--- src/rtl/eng_uc_queue_pkg.sv ---
// Shared types and defaults for the per-engine implied-unit-clause queue.
// Contents:
//   LIT_W              literal width in bits
//   lit_t              literal type; value 0 is reserved as "no literal"
//   UCQ_DEPTH_DEFAULT  default queue depth
package eng_uc_queue_pkg;

    localparam int unsigned LIT_W = 8;

    typedef logic [LIT_W-1:0] lit_t;

    localparam int unsigned UCQ_DEPTH_DEFAULT = 8;

endpackage

--- src/rtl/eng_uc_queue_insert_pos.sv ---
// Insert-position finder for eng_uc_queue (purely combinational).
// It operates on the queue as it will look after any same-cycle pop.
// Optional feature macro: UCQ_DEDUP_EN (builds the duplicate-match comparators).
// Ports:
//   entries  in   lit_t x DEPTH  queue contents, index 0 = head, unused slots are 0
//   count    in   CNT_W          number of valid entries in entries
//   lit      in   lit_t          literal to insert
//   mode     in   1              0 = FIFO (tail insert), 1 = ascending priority order
//   pos      out  CNT_W          index at which lit goes (0..count)
//   dup      out  1              lit already present (always 0 without UCQ_DEDUP_EN)
module eng_uc_queue_insert_pos
    import eng_uc_queue_pkg::*;
#(
    parameter int unsigned DEPTH = UCQ_DEPTH_DEFAULT,
    localparam int unsigned CNT_W = $clog2(DEPTH) + 1
) (
    input  lit_t             entries [DEPTH],
    input  logic [CNT_W-1:0] count,
    input  lit_t             lit,
    input  logic             mode,
    output logic [CNT_W-1:0] pos,
    output logic             dup
);

    // Entries are kept sorted in PQ mode, so the lowest index holding a
    // strictly larger literal is the insert point; equal literals stay ahead
    // of the new one, which keeps ties stable.
    always_comb begin
        pos = count;
        if (mode) begin
            for (int i = DEPTH - 1; i >= 0; i--) begin
                if ((CNT_W'(i) < count) && (entries[i] > lit)) begin
                    pos = CNT_W'(i);
                end
            end
        end
    end

`ifdef UCQ_DEDUP_EN
    always_comb begin
        dup = 1'b0;
        for (int i = 0; i < DEPTH; i++) begin
            if ((CNT_W'(i) < count) && (entries[i] == lit)) begin
                dup = 1'b1;
            end
        end
    end
`else
    assign dup = 1'b0;
`endif

endmodule

--- src/rtl/eng_uc_queue.sv ---
// Per-engine implied-unit-clause queue feeding the UC arbiter.
// The engine pushes implied literals; the arbiter reads the head and pops it.
// The queue runs in FIFO order or in ascending-literal priority order, so the
// head is always the next pop candidate. All outputs come straight from registers.
// Optional feature macro: UCQ_DEDUP_EN (drop pushes of literals already queued).
// Ports:
//   clk            in   1      clock
//   rst            in   1      synchronous active-high reset
//   input_mode     in   1      0 = FIFO, 1 = ascending PQ; latched only while empty
//   eng_push       in   1      push eng_lit this cycle
//   eng_lit        in   lit_t  literal to push; 0 is ignored
//   flush          in   1      discard all entries, clear overflow (wins over push/pop)
//   uca2ucq_pop    in   1      remove head this cycle
//   ucq2uca_min    out  lit_t  head entry (0 when empty)
//   ucq2uca_valid  out  1      queue non-empty
//   ucq2uca_empty  out  1      queue empty
//   ucq2uca_full   out  1      count == DEPTH
//   ucq_count      out  CNT_W  occupancy
//   ucq_overflow   out  1      sticky: a push was dropped because the queue was full
module eng_uc_queue
    import eng_uc_queue_pkg::*;
#(
    parameter int unsigned DEPTH = UCQ_DEPTH_DEFAULT,
    localparam int unsigned CNT_W = $clog2(DEPTH) + 1
) (
    input  logic             clk,
    input  logic             rst,
    input  logic             input_mode,
    input  logic             eng_push,
    input  lit_t             eng_lit,
    input  logic             flush,
    input  logic             uca2ucq_pop,
    output lit_t             ucq2uca_min,
    output logic             ucq2uca_valid,
    output logic             ucq2uca_empty,
    output logic             ucq2uca_full,
    output logic [CNT_W-1:0] ucq_count,
    output logic             ucq_overflow
);

    lit_t             ent_q [DEPTH];
    lit_t             ent_d [DEPTH];
    lit_t             ent_s [DEPTH];  // contents after any same-cycle pop
    logic [CNT_W-1:0] count_q, count_d, count_s;
    logic [CNT_W-1:0] ins_pos;
    logic             mode_q, mode_d;
    logic             ovf_q, ovf_d;
    logic             pop_acc, push_req, push_acc, dup_hit, room;

    always_comb begin
        pop_acc  = uca2ucq_pop && (count_q != '0) && !flush;
        push_req = eng_push && (eng_lit != '0) && !flush;
    end

    // Apply the pop first so insertion sees the queue the arbiter leaves behind;
    // a full queue that is popped therefore still has room for the push.
    always_comb begin
        for (int i = 0; i < DEPTH - 1; i++) begin
            ent_s[i] = pop_acc ? ent_q[i+1] : ent_q[i];
        end
        ent_s[DEPTH-1] = pop_acc ? '0 : ent_q[DEPTH-1];
        count_s = count_q - {{(CNT_W-1){1'b0}}, pop_acc};
    end

    eng_uc_queue_insert_pos #(
        .DEPTH (DEPTH)
    ) u_insert_pos (
        .entries (ent_s),
        .count   (count_s),
        .lit     (eng_lit),
        .mode    (mode_q),
        .pos     (ins_pos),
        .dup     (dup_hit)
    );

    always_comb begin
        room     = (count_s != CNT_W'(DEPTH));
        push_acc = push_req && !dup_hit && room;
    end

    // Next-state: shift entries at/after the insert point up by one.
    always_comb begin
        if (flush) begin
            for (int i = 0; i < DEPTH; i++) begin
                ent_d[i] = '0;
            end
            count_d = '0;
            ovf_d   = 1'b0;
        end else begin
            ent_d[0] = (push_acc && (ins_pos == '0)) ? eng_lit : ent_s[0];
            for (int i = 1; i < DEPTH; i++) begin
                if (!push_acc || (CNT_W'(i) < ins_pos)) begin
                    ent_d[i] = ent_s[i];
                end else if (CNT_W'(i) == ins_pos) begin
                    ent_d[i] = eng_lit;
                end else begin
                    ent_d[i] = ent_s[i-1];
                end
            end
            count_d = count_s + {{(CNT_W-1){1'b0}}, push_acc};
            ovf_d   = ovf_q | (push_req && !dup_hit && !room);
        end
    end

    // Order may only change while nothing is queued, so stored entries never
    // mix orderings.
    always_comb begin
        mode_d = mode_q;
        if ((count_q == '0) && !push_acc) begin
            mode_d = input_mode;
        end
    end

    always_ff @(posedge clk) begin
        if (rst) begin
            for (int i = 0; i < DEPTH; i++) begin
                ent_q[i] <= '0;
            end
            count_q <= '0;
            mode_q  <= 1'b0;
            ovf_q   <= 1'b0;
        end else begin
            for (int i = 0; i < DEPTH; i++) begin
                ent_q[i] <= ent_d[i];
            end
            count_q <= count_d;
            mode_q  <= mode_d;
            ovf_q   <= ovf_d;
        end
    end

    assign ucq2uca_min   = ent_q[0];
    assign ucq2uca_valid = (count_q != '0);
    assign ucq2uca_empty = (count_q == '0);
    assign ucq2uca_full  = (count_q == CNT_W'(DEPTH));
    assign ucq_count     = count_q;
    assign ucq_overflow  = ovf_q;

endmodule
--- config.mk ---
export PLATFORM = ihp-sg13g2
export DESIGN_NAME = eng_uc_queue
export DESIGN_NICKNAME = d
export VERILOG_FILES = /design/src/rtl/eng_uc_queue_pkg.sv /design/src/rtl/eng_uc_queue_insert_pos.sv /design/src/rtl/eng_uc_queue.sv
export SDC_FILE = /design/constraint.sdc
export NUM_CORES = 1
export LEC_CHECK = 0
export CAP_MARGIN = 5
export CORE_ASPECT_RATIO = 0.7
export CORE_MARGIN = 20
export CORE_UTILIZATION = 45
export CTS_BUF_LIST = sg13g2_buf_4
export DETAILED_ROUTE_END_ITERATION = 6
export DONT_BUFFER_PORTS = 1
export PLACE_DENSITY = 0.6
export SLEW_MARGIN = 20
export SYNTH_ARGS = -nofsm -noshare
export SYNTH_HDL_FRONTEND = slang
export SYNTH_HIERARCHICAL = 1
export SYNTH_SLANG_ARGS = --single-unit
--- constraint.sdc ---
create_clock -name clk -period 7.6 [get_ports clk]
set_input_delay 2.28 -clock clk [delete_from_list [all_inputs] [get_ports clk]]
set_output_delay 2.28 -clock clk [all_outputs]
set_load 0.03 [all_outputs]
# == Word-level counts from Yosys, hierarchy flattened ==
# Memory sizes are Yosys's and may differ from the RTL's.
# Cells that the tools add are included.
# word_totals
regBits,6
out_inout_bits,16
n_memories,1
elab_cells,122
mem_bits_rw,64
inputBits,14
# mem_list
name,depth,width,rd,rd_clocked_by_memory_dff,wr,line_no,rtl
ent_q,8,8,8,0,8,eng_uc_queue.sv:41,lit_t ent_q [DEPTH];
# op_classes
n_reduce_logical,31
n_bitwise,9
n_eq_ne,9
add_sub_neg,2
order_cmp,23
mux,44
# ops
cell,n
8-bit two-way mux,31
8-bit > comparator,8
64-bit two-way mux,1
4-bit two-way mux,9
"3-bit by 4-bit less-than comparator with 1-bit output, first input constant",8
"3-bit by 4-bit equality test with 1-bit output, first input constant",4
1-bit logical AND,16
"2-bit by 4-bit less-than comparator with 1-bit output, first input constant",4
"1-bit by 4-bit less-than comparator with 1-bit output, first input constant",3
1-bit OR,9
"2-bit by 4-bit equality test with 1-bit output, first input constant",2
4-bit zero test,2
8-bit nonzero test,1
1-bit logical OR,7
4-bit by 1-bit adder with 4-bit output,1
"1-bit by 4-bit equality test with 1-bit output, first input constant",1
"4-bit equality test, second input constant",1
"4-bit != test, second input constant",1
4-bit nonzero test,1
4-bit by 1-bit subtractor with 4-bit output,1
1-bit zero test,3
1-bit two-way mux,3
2-bit OR reduction,1

# == Depth between registers and ports, before layout ==
# Gate-level depths: netlist (run 1).
# logic_depth
depth_word,20
depth_mapped,25
depth_no_buf,18

# == Hierarchy ==
# Netlist (run 1), hierarchy kept.
# modules_own_cells
module,seq_area_each_um2,n_inst,area_each_um2,cells_per_inst
eng_uc_queue,3429.2,1,9487.1,682
eng_uc_queue_insert_pos,0.0,1,2499.7,249

# == Worst setup path before layout (run 1) ==
# OpenSTA, ideal clock, no wires.
# synth_timing
path_kind,input to register
startpoint,input uca2ucq_pop
endpoint,memory ent_q[0][23] (netlist name)
setup_time_ns,0.117
n_path_buf,6
t_required_ns,7.483
arrival_time_ns,4.609
path_slack_ns,2.875
stages,22
path_cell_list,nor2b_2 > buf_8 > buf_2 > buf_1 > nand3_1 > nand2_1 > nor2b_2 > a221oi_1 > a221oi_1 > nor2_1 > nor4_2 > nand3b_1 > nand2_1 > a21o_1 > buf_4 > nor2_2 > nand4_1 > a221oi_1 > buf_4 > nor2b_2 > buf_8 > a21o_1
# synth_lines
item,line_no,rtl
from (decl),eng_uc_queue.sv:32,"input logic uca2ucq_pop,"
to (decl),eng_uc_queue.sv:41,

==> summary.md, run 1 <==
| Metric | Value |
|---|---|
| Status | finished with violations |
| Failing checks | max-fanout violations |
| Worst-Margin Slew | 617 ps |
| Vias per inst | 6.84 |
| Top post-synthesis cells by count | 126 x o21ai_1, 114 x nand3_1, 70 x dfrbpq_1, 70 x nand2_1, 50 x nand2b_1 |
| Post-synth top area share | 0.286 |
| Setup Crit Path Kind | primary input to flop |
| Mux cell area share after synthesis | 0.0424 |
| First-pass GRT wire length | 47500 um |
| CP Buf/Inv Count | 6 |
| Skew final | 7.87 ps |
| Worst relative slew slack | 0.754 |
| Number of max-cap violations | 0 |
| Worst path required time | 7770 ps |
| Gr ovfl total | 0 |
| CTS tree | done |
| Hold-critical path depth | 2 |
| Post-synth top area cell | dfrbpq_1 |
| Post-DRT Antenna Nets | 0 |
| Max Freq | 175 MHz |
| Tot Pwr | 0.745 mW |
| Fin Setup TNS | 0 ps |
| Post-Route WL | 31800 um |
| Syn_area_per_cell | 12.9 sq um |
| Clock buffer depth | 2 |
| Gr usage total | 0.102 |
| Slowest CP cell | nand3_1 |
| CP Max Fanout | 8 |
| R2r worst-path depth | 22 |
| Max-fanout violation count | 1 |
| Worst Hold End | ent_q[1][28] |
| Netlist cell types | 37 |
| H-tree levels | 4 |
| Core Region | 25800 sq um |
| Row count | 35 |
| Postcts setup bufs | 0 |
| CP Cell Sequence | nor2b_2 > buf_1 > buf_1 > buf_1 > buf_1 > nand3_1 > and2_1 > inv_1 > inv_1 > a221oi_1 > a21oi_1 > o21ai_1 > nand3_1 > nand3_1 > o21ai_1 > and2_1 > nor2_1 > nand3b_1 > nand2b_1 > nand3_1 > mux2_1 |
| Share of cells above drive strength 1 | 0.0351 |
| Hpwl dp | 24800 um |
| CP top delay family | simple AND/OR/NAND/NOR gates |
| WL/cell | 31.9 um |
| Root Buffer | buf_4 |
| Simple-Gate Fraction of Synth Area | 0.326 |
| Max-slew violation count | 0 |
| Crit path DAT | 5900 ps |
| Mapped Cells | 931 |
| Clock latency on the worst-skew pair | 300 ps |
| Post-place setup slack | 1690 ps |
| Die width | 235 um |
| Via count | 6810 |
| Worst r2r src | ucq_count[2] |
| Worst hold slack | 331 ps |
| RePlAce Congestion | 0.508 |
| I/O Buffers | 0 |
| Most used flip-flop cell after synthesis | dfrbpq_1 |
| Slowest stage delay, CP | 480 ps |
| Compound-Gate Fraction of Synth Area | 0.211 |
| Post-synthesis sequential area ratio | 0.286 |
| Clk sinks | 70 |
| Yosys reg bits | 70 |
| CTS Hold Bufs | 0 |
| CTS Buf Count | 17 |
| Main combinational cell family by area after synthesis | simple AND/OR/NAND/NOR gates |
| Initial antenna violation count | 0 |
| Reg2reg end | ent_q[1][2] |
| Post-placement cell count | 969 |
| Reg2reg setup slack | 3120 ps |
| Ranking of synthesized cells by area | dfrbpq_1 29%, o21ai_1 9.5%, nand3_1 8.6%, nand2_1 4.2%, mux2_1 4.2% |
| Setup violators final | 0 |
| Area grow syn2layout | 1.10% |
| Initial Utilization | 0.465 |
| Pwr Density | 61.5 nW/um^2 |
| Synth warnings | 4 |
| Worst min path class | flop to flop |
| Fin crit share | 0.754 |
| Min-delay src | ent_q[1][28] |
| Final WS setup | 1870 ps |
| DRC | 0 |
| Most common cell in the netlist | o21ai_1 |
| RSZ-0062 raised after global routing | no |
| Leak | 874 nW |
| ANT cells | 0 |
| Non-Filler Instances | 996 |
| First DRT Iteration DRCs | 328 |
| Drt pass-1 iters | 4 |
| Largest net degree at the start of global routing | 25 |
| CP Capture Type | flop |
| # IOs | 30 |
| Startpoint Class | primary input |
| Endpoints failing hold | 0 |
| Crit path time final | 5730 ps |
| Final net count | 1002 |
| Resized cells post-CTS | 0 |
| XOR/XNOR Fraction of Synth Area | 0.0182 |
| Die Area | 41500 sq um |
| Reg clk slew, reported paths | 50 ps |
| Die Ht | 177 um |
| Maximum vdd ir drop | 922 uV |
| Number of global-route vias before repair | 6827 |
| Tap Count | 0 |
| Mapped Area | 12000 sq um |
==> placed cells by master (no fill, tap or decap) <==
cell type / Yosys / routed
nand3b_1: 7 / 7
nor2_2: 1 / 1
inv_2: 2 / 2
a221oi_1: 32 / 32
nor4_2: 6 / 6
or2_1: 18 / 18
a21o_1: 15 / 15
nand2_1: 70 / 70
mux2_1: 28 / 28
xnor2_1: 15 / 15
buf_1: 43 / 61
a21oi_1: 49 / 49
nor2b_2: 3 / 3
dfrbpq_1: 70 / 70
nand2b_1: 50 / 50
or4_1: 4 / 4
nand3_1: 114 / 114
and3_1: 1 / 1
buf_4: 16 / 17
a21oi_2: 2 / 2
or3_1: 3 / 3
nor2b_1: 24 / 24
nor3_2: 2 / 2
a22oi_1: 24 / 24
o21ai_1: 126 / 126
inv_1: 45 / 55
nor3_1: 12 / 12
tielo: 1 / 1
nor2_1: 39 / 39
nand2_2: 1 / 1
tiehi: 1 / 70
inv_4: 1 / 1
and2_1: 45 / 45
nand4_1: 28 / 28
==> registers in the layout (all words and copies together), names as in the netlist <==
| name | count |
|---|---|
| ent_q | 64 |
| mode_q | 1 |
| ucq_count | 4 |
| ucq_overflow | 1 |
==> power breakdown <==
group	switching [mW]	internal [mW]
combinational	0.0400	0.0164
clock	0.102	0.0855
sequential	0.00217	0.498
==> cells by family (layout without fill, tap and decap cells) <==
kind of cell | after synthesis | after routing
other | 2 | 71
buffers and inverters | 140 | 136
XOR/XNOR | 15 | 15
multiplexers | 28 | 28
flip-flops | 70 | 70
AND/OR/NAND/NOR | 428 | 428
AO/OA/AOI/OAI | 248 | 248
==> area by class of cell <==
class | instances | area [sq um]
Clock buffer | 17 | 247
Clock inverter | 10 | 54.4
Fill cell | 1683 | 13700
Inverter | 48 | 270
Multi-Input combinational cell | 719 | 7160
Sequential cell | 70 | 3430
Tie cell | 71 | 515
Timing Repair Buffer | 61 | 443
==> routing by layer <==
metal | wire [um] | vias up | share of wire | global-route usage
Metal2 | 12500 | 3178 | 0.39 | 0.192
Metal3 | 17700 | 239 | 0.56 | 0.208
Metal1 | - | 3367 | - | -
Metal4 | 1260 | 26 | 0.040 | 0.000531
Metal5 | 315 | - | 0.0099 | 0.00218
==> worst max path at each step <==
stage / slack [ps] / startpoint / end / cells after the start
floorplan: 2870 / uca2ucq_pop / ent_q[0][23] / 22
global placement: 1720 / uca2ucq_pop / ent_q[1][2] / 21
detailed placement: 1690 / uca2ucq_pop / ent_q[1][2] / 21
CTS: 1990 / uca2ucq_pop / ent_q[1][2] / 21
global route: 1680 / uca2ucq_pop / ent_q[1][4] / 21
finish: 1870 / uca2ucq_pop / ent_q[1][2] / 21
==> worst reg2reg max path: stages (launching register included) <==
cell      delay, ps
dfrbpq_1        330
or4_1           190
buf_1           180
buf_1           310
buf_1           260
buf_1           220
buf_1           210
nand3_1         140
and2_1          110
inv_1            50
inv_1            30
a221oi_1        160
a21oi_1         100
o21ai_1          50
nand3_1         200
nand3_1         120
o21ai_1         110
and2_1          220
nor2_1          210
nand3b_1        310
nand2b_1        100
nand3_1         480
mux2_1          250
==> metrics by stage <==
stage / area (sq um) / util
after global routing: 12100 / 0.470
after global placement: 11800 / 0.458
after detailed placement: 11800 / 0.458
after CTS: 12100 / 0.470
final: 12100 / 0.470
after floorplan: 12500 / -
Note: power is estimated with default switching activity, not from simulation.
==> run 2: changes to the inputs <==
--- a/config.mk
+++ b/config.mk
@@ -12,7 +12,7 @@
 export CTS_BUF_LIST = sg13g2_buf_4
 export DETAILED_ROUTE_END_ITERATION = 6
 export DONT_BUFFER_PORTS = 1
-export PLACE_DENSITY = 0.6
+export PLACE_DENSITY = 0.63
 export SLEW_MARGIN = 20
 export SYNTH_ARGS = -nofsm -noshare
 export SYNTH_HDL_FRONTEND = slang
==> constraint.sdc (replaced) <==
create_clock -name clk -period 4.9 [get_ports clk]
set_input_delay 1.47 -clock clk [delete_from_list [all_inputs] [get_ports clk]]
set_output_delay 1.47 -clock clk [all_outputs]
set_load 0.03 [all_outputs]
==> summary.md, run 2 (synthesis results as in run 1) <==
| Metric | Value |
|---|---|
| Status | finished with violations |
| Failing checks | max-fanout violations |
| Startpoint Class | primary input |
| Die Area | 41500 sq um |
| Reg2reg setup slack | 970 ps |
| Reg clk slew, reported paths | 40 ps |
| Area grow syn2layout | 1.71% |
| Root Buffer | buf_4 |
| First DRT Iteration DRCs | 384 |
| Worst relative slew slack | 0.760 |
| Worst-Margin Slew | 601 ps |
| Logic pwr share | 0.077 |
| RSZ-0062 raised after global routing | no |
| Initial antenna violation count | 0 |
| Sw Pwr | 0.230 mW |
| Pwr Density | 95.3 nW/um^2 |
| CTS Hold Bufs | 0 |
| ANT cells | 0 |
| Worst r2r src | ucq_count[1] |
| # fillers | 1633 |
| Resized cells post-CTS | 0 |
| Clock latency on the worst-skew pair | 300 ps |
| Internal power | 0.931 mW |
| Fin Setup TNS | 0 ps |
| Register area | 3430 sq um |
| CTS Buf Count | 17 |
| Max FFs per register | 64 |
| Tap Count | 0 |
| Endpoints failing hold | 0 |
| Slowest CP cell | nand3_1 |
| Core Region | 25800 sq um |
| Via count | 6807 |
| Crit path time final | 4470 ps |
| CP Cell Sequence | nor2b_2 > buf_1 > buf_1 > nand3_1 > nand2_1 > nand2b_1 > nand4_1 > or3_1 > a21oi_2 > a21oi_2 > nand3b_1 > o21ai_1 > and2_1 > nor2_1 > nand3b_1 > nand2b_1 > nand3_1 > mux2_1 |
| Vias per inst | 6.77 |
| Setup violators final | 0 |
| Hpwl dp | 23800 um |
| Gr usage total | 0.0970 |
| Hold-critical path depth | 2 |
| Commonest non-fill, non-tap cells in the layout | 126 x o21ai_1, 114 x nand3_1, 70 x nand2_1, 70 x dfrbpq_1, 70 x tiehi |
| Clock power share | 0.256 |
| Postcts setup bufs | 0 |
| Commonest non-fill, non-tap cell in the layout | o21ai_1 |
| I/O Buffers | 0 |
| Max-fanout violation count | 1 |
| Final net count | 1011 |
| Worst path required time | 5070 ps |
| Maximum vdd ir drop | 2020 uV |
| DRC | 0 |
| Initial Utilization | 0.465 |
| Max-slew violation count | 0 |
| Clock buffer depth | 2 |
| Row count | 35 |
| Largest net degree at the start of global routing | 25 |
| Leak | 881 nW |
| Clk sinks | 70 |
| WL Metal4 | 1050 um |
| Worst hold slack | 318 ps |
| Fin crit share | 0.912 |
| Reg2reg end | ent_q[1][1] |
| Min-delay src | ent_q[1][31] |
| CP Max Fanout | 8 |
| Number of global-route vias before repair | 6918 |
| R2r worst-path depth | 19 |
| H-tree levels | 4 |
| Crit path DAT | 4650 ps |
| Reg power frac | 0.667 |
| CP Capture Type | flop |
| Slowest stage delay, CP | 480 ps |
| # IOs | 30 |
| Skew final | 10.8 ps |
| Number of max-cap violations | 0 |
| Worst Hold End | ent_q[1][31] |
| Worst min path class | flop to flop |
| Drt pass-1 iters | 5 |
| Multi-input logic area | 7160 sq um |
| Switching Share | 0.198 |
| DRT Metal2 WL | 12000 um |
| Post-Route WL | 30400 um |
| RePlAce Congestion | 0.514 |
| Gr ovfl total | 0 |
| Share of cells above drive strength 1 | 0.0388 |
| Max Freq | 224 MHz |
| Die width | 235 um |
| Metal3 Routed Length | 17200 um |
| WL/cell | 30.2 um |
| First-pass GRT wire length | 45800 um |
| Reg with most FFs | ent_q |
| Setup Crit Path Kind | primary input to flop |
| Post-DRT Antenna Nets | 0 |
| CTS tree | done |
| Die Ht | 177 um |
-- run 2: cell count changes in the layout (fill, tap and decap cells not counted) --
cell,change
buf_2,+4
buf_1,+5
-- run 2: how the worst max path moves through the flow --
stage	start	endpoint	slack, ps	depth (start not counted)
final	uca2ucq_pop	ent_q[1][1]	430	18
after CTS	uca2ucq_pop	ent_q[1][1]	560	18
after global routing	uca2ucq_pop	ent_q[1][1]	260	18
after detailed placement	uca2ucq_pop	ent_q[1][1]	250	18
after floorplan	uca2ucq_pop	ent_q[0][23]	980	22
after global placement	uca2ucq_pop	ent_q[1][5]	360	19
-- run 2: cell type report --
class / instances / share of cell area
inverters: 48 / 0.0222
clock buffers: 17 / 0.0202
flip-flops and latches: 70 / 0.281
multi-input cells: 719 / 0.587
tie cells: 71 / 0.0423
repair buffers: 70 / 0.0423
clock inverters: 10 / 0.00446
-- run 2: power by group through the flow --
stage	logic, mW	registers [mW]	clock network [mW]
after floorplan	0.0830	0.784	0
after global placement	0.0853	0.787	0
after detailed placement	0.0857	0.787	0
after CTS	0.0862	0.776	0.304
after global routing	0.0971	0.775	0.330
final	0.0895	0.776	0.297
-- run 2: worst max-delay path: cells and delay by family --
kind / cells / cell delay [ps]
compound gates: 3 / 290
buf+inv: 2 / 480
mux: 1 / 250
simple gates: 12 / 2150
-- run 2: layer usage --
metal / GRT usage / vias to the layer above / share of wire
Metal1: - / 3391 / -
Metal5: 0 / - / 0.0041
Metal3: 0.200 / 217 / 0.57
Metal4: 0.000531 / 13 / 0.035
Metal2: 0.184 / 3186 / 0.40
-- run 2: per-stage QoR --
step | utilization | worst slack [ps] | power (mW) | cell area (sq um) | std cells
2_1_floorplan | - | 985 | 0.867 | 12500 | 1000
3_3_place_gp | 0.461 | 363 | 0.872 | 11900 | 978
3_5_place_dp | 0.461 | 250 | 0.873 | 11900 | 978
4_1_cts | 0.473 | 560 | 1.17 | 12200 | 1005
5_1_grt | 0.473 | 263 | 1.20 | 12200 | 1005
6_report | 0.473 | 430 | 1.16 | 12200 | 1005
==> run 3: changes to the inputs <==
--- a/config.mk
+++ b/config.mk
@@ -12,9 +12,8 @@
 export CTS_BUF_LIST = sg13g2_buf_4
 export DETAILED_ROUTE_END_ITERATION = 6
 export DONT_BUFFER_PORTS = 1
-export PLACE_DENSITY = 0.63
+export PLACE_DENSITY = 0.62
 export SLEW_MARGIN = 20
 export SYNTH_ARGS = -nofsm -noshare
 export SYNTH_HDL_FRONTEND = slang
-export SYNTH_HIERARCHICAL = 1
 export SYNTH_SLANG_ARGS = --single-unit
==> summary.md, run 3 <==
| Metric | Value |
|---|---|
| Gr ovfl total | 0 |
| Commonest non-fill, non-tap cells in the layout | 104 x o21ai_1, 84 x mux2_1, 78 x buf_1 |
| Final WS setup | 512 ps |
| WL/cell | 33.5 um |
| Via count | 7606 |
| Max FFs per register | 64 |
| Syn_area_per_cell | 13.3 sq um |
| Row count | 37 |
| Worst min path class | flop to flop |
| Commonest non-fill, non-tap cell in the layout | o21ai_1 |
| Ranking of synthesized cells by area | dfrbpq_1 26%, mux2_1 11%, o21ai_1 7.1%, a221oi_1 4.8%, a21oi_1 4.2% |
| CTS Hold Bufs | 0 |
| Post-synth top area cell | dfrbpq_1 |
| First DRT Iteration DRCs | 489 |
| Netlist cell types | 39 |
| # fillers | 1781 |
| Fin area | 13500 sq um |
| DRT Metal2 WL | 14200 um |
| Resized cells post-CTS | 0 |
| Drt pass-1 iters | 5 |
| Die Ht | 184 um |
| Skew final | 11.5 ps |
| ANT cells | 0 |
| Fin crit share | 0.896 |
| Share of cells above drive strength 1 | 0.0327 |
| CTS Buf Count | 17 |
| Tap Count | 0 |
| Clock power share | 0.248 |
| I/O Buffers | 0 |
| Number of max-cap violations | 0 |
| Util after Layout | 0.471 |
| Clock latency on the worst-skew pair | 310 ps |
| Core Region | 28700 sq um |
| Synth warnings | 1 |
| WL Metal4 | 1460 um |
| Compound-Gate Fraction of Synth Area | 0.217 |
| Post-Route WL | 35800 um |
| Pwr Density | 89.5 nW/um^2 |
| Reg power frac | 0.646 |
| Reg clk slew, reported paths | 50 ps |
| Area grow syn2layout | 1.78% |
| Metal3 Routed Length | 19900 um |
| Vias per inst | 7.12 |
| Non-Filler Instances | 1069 |
| Endpoints failing hold | 0 |
| Reg with most FFs | ent_q |
| Maximum vdd ir drop | 1430 uV |
| H-tree levels | 4 |
| Status | finished with violations |
| Register area | 3430 sq um |
| Number of global-route vias before repair | 7743 |
| Crit path DAT | 4580 ps |
| CP Capture Type | flop |
| # IOs | 30 |
| CTS tree | done |
| XOR/XNOR Fraction of Synth Area | 0.00547 |
| Failing checks | max-fanout violations |
| Area of placed instances | 13200 sq um |
| Setup violators final | 0 |
| Fin Setup TNS | 0 ps |
| Die width | 245 um |
| Most common cell in the netlist | o21ai_1 |
| Initial Utilization | 0.463 |
| RePlAce Congestion | 0.504 |
| Die Area | 45000 sq um |
| Worst-Margin Slew | 803 ps |
| Gr usage total | 0.105 |
| Post-synth top area share | 0.259 |
| Mapped Cells | 997 |
| Worst hold slack | 340 ps |
| Leak | 988 nW |
| Initial antenna violation count | 0 |
| First-pass GRT wire length | 53600 um |
| Simple-Gate Fraction of Synth Area | 0.298 |
| Setup Crit Path Kind | primary input to flop |
| Post-synthesis sequential area ratio | 0.259 |
| Internal power | 0.949 mW |
| Hpwl dp | 27900 um |
| Sw Pwr | 0.259 mW |
| RSZ-0062 raised after global routing | no |
| Max Freq | 228 MHz |
| Max-slew violation count | 0 |
| Logic pwr share | 0.105 |
| Crit path time final | 4390 ps |
| Multi-input logic area | 8480 sq um |
| Postcts setup bufs | 0 |
| Top post-synthesis cells by count | 104 x o21ai_1, 84 x mux2_1, 72 x nand2_1 |
| Final net count | 1075 |
| Post-DRT Antenna Nets | 0 |
| CP Max Fanout | 8 |
| Most used flip-flop cell after synthesis | dfrbpq_1 |
| Root Buffer | buf_4 |
| Post-placement cell count | 1042 |
| DRC | 0 |
| Switching Share | 0.214 |
| Startpoint Class | primary input |
| Max-fanout violation count | 1 |
| Worst relative slew slack | 0.680 |
| Main combinational cell family by area after synthesis | simple AND/OR/NAND/NOR gates |
| Yosys reg bits | 70 |
| Worst path required time | 5100 ps |
| Tot Pwr | 1.21 mW |
| Mux cell area share after synthesis | 0.118 |
| Mapped Area | 13300 sq um |
| Largest net degree at the start of global routing | 27 |
| Clk sinks | 70 |
| Post-place setup slack | 316 ps |
| Clock buffer depth | 2 |
==> run 3: cell types whose count changed after synthesis, sizes merged, moves of 14 or more <==
cell / delta
nor3: +16
a21o: +23
inv: -19
and3: +16
nand3: -62
o21ai: -22
buf: +14
mux2: +56
==> run 3: path summary, 6_finish.rpt <==
check               start           end  slack [ps]  cells past startpoint
min reg2reg  ent_q[0][60]  ent_q[0][60]         340                      2
max                 flush  ent_q[0][40]         510                     14
max reg2reg  ucq_count[0]  ent_q[0][40]         990                     14
min          ent_q[0][60]  ent_q[0][60]         340                      2
==> run 3: power groups by stage <==
| stage | sequential [mW] | clock (mW) | combinational, mW |
|---|---|---|---|
| floorplan | 0.788 | 0 | 0.109 |
| global placement | 0.792 | 0 | 0.122 |
| detailed placement | 0.792 | 0 | 0.122 |
| CTS | 0.781 | 0.301 | 0.123 |
| global route | 0.780 | 0.327 | 0.138 |
| finish | 0.781 | 0.300 | 0.127 |
==> run 3: area by class of cell <==
cell class / count / area share
Clock buffer: 17 / 0.0183
Sequential cell: 70 / 0.254
Inverter: 29 / 0.0126
Clock inverter: 10 / 0.00403
Tie cell: 70 / 0.0376
Multi-Input combinational cell: 791 / 0.628
Timing Repair Buffer: 82 / 0.0457
==> run 3: worst max-delay path: stages <==
cell and delay (ps):
nand2b_1 230, buf_2 200, buf_1 120, o21ai_1 160, a21oi_1 110, or4_1 220, a221oi_1 280, nand2b_1 150
and2_1 90, o21ai_1 70, a21oi_1 340, nand4_1 750, mux2_1 270, a21o_1 120
==> run 3: layer usage <==
| layer | vias to the layer above | share of wire | track usage |
|---|---|---|---|
| Metal5 | - | 0.0068 | 0.00144 |
| Metal4 | 16 | 0.041 | 0.000987 |
| Metal3 | 287 | 0.55 | 0.212 |
| Metal2 | 3602 | 0.40 | 0.201 |
| Metal1 | 3701 | - | - |
==> run 3: logic make-up (layout without fill, tap and decap cells) <==
| kind of cell | count (synthesis) | count (layout) |
|---|---|---|
| AO/OA/AOI/OAI | 271 | 271 |
| XOR/XNOR | 5 | 5 |
| buffers and inverters | 135 | 138 |
| flip-flops | 70 | 70 |
| multiplexers | 85 | 85 |
| other | 1 | 70 |
| AND/OR/NAND/NOR | 430 | 430 |
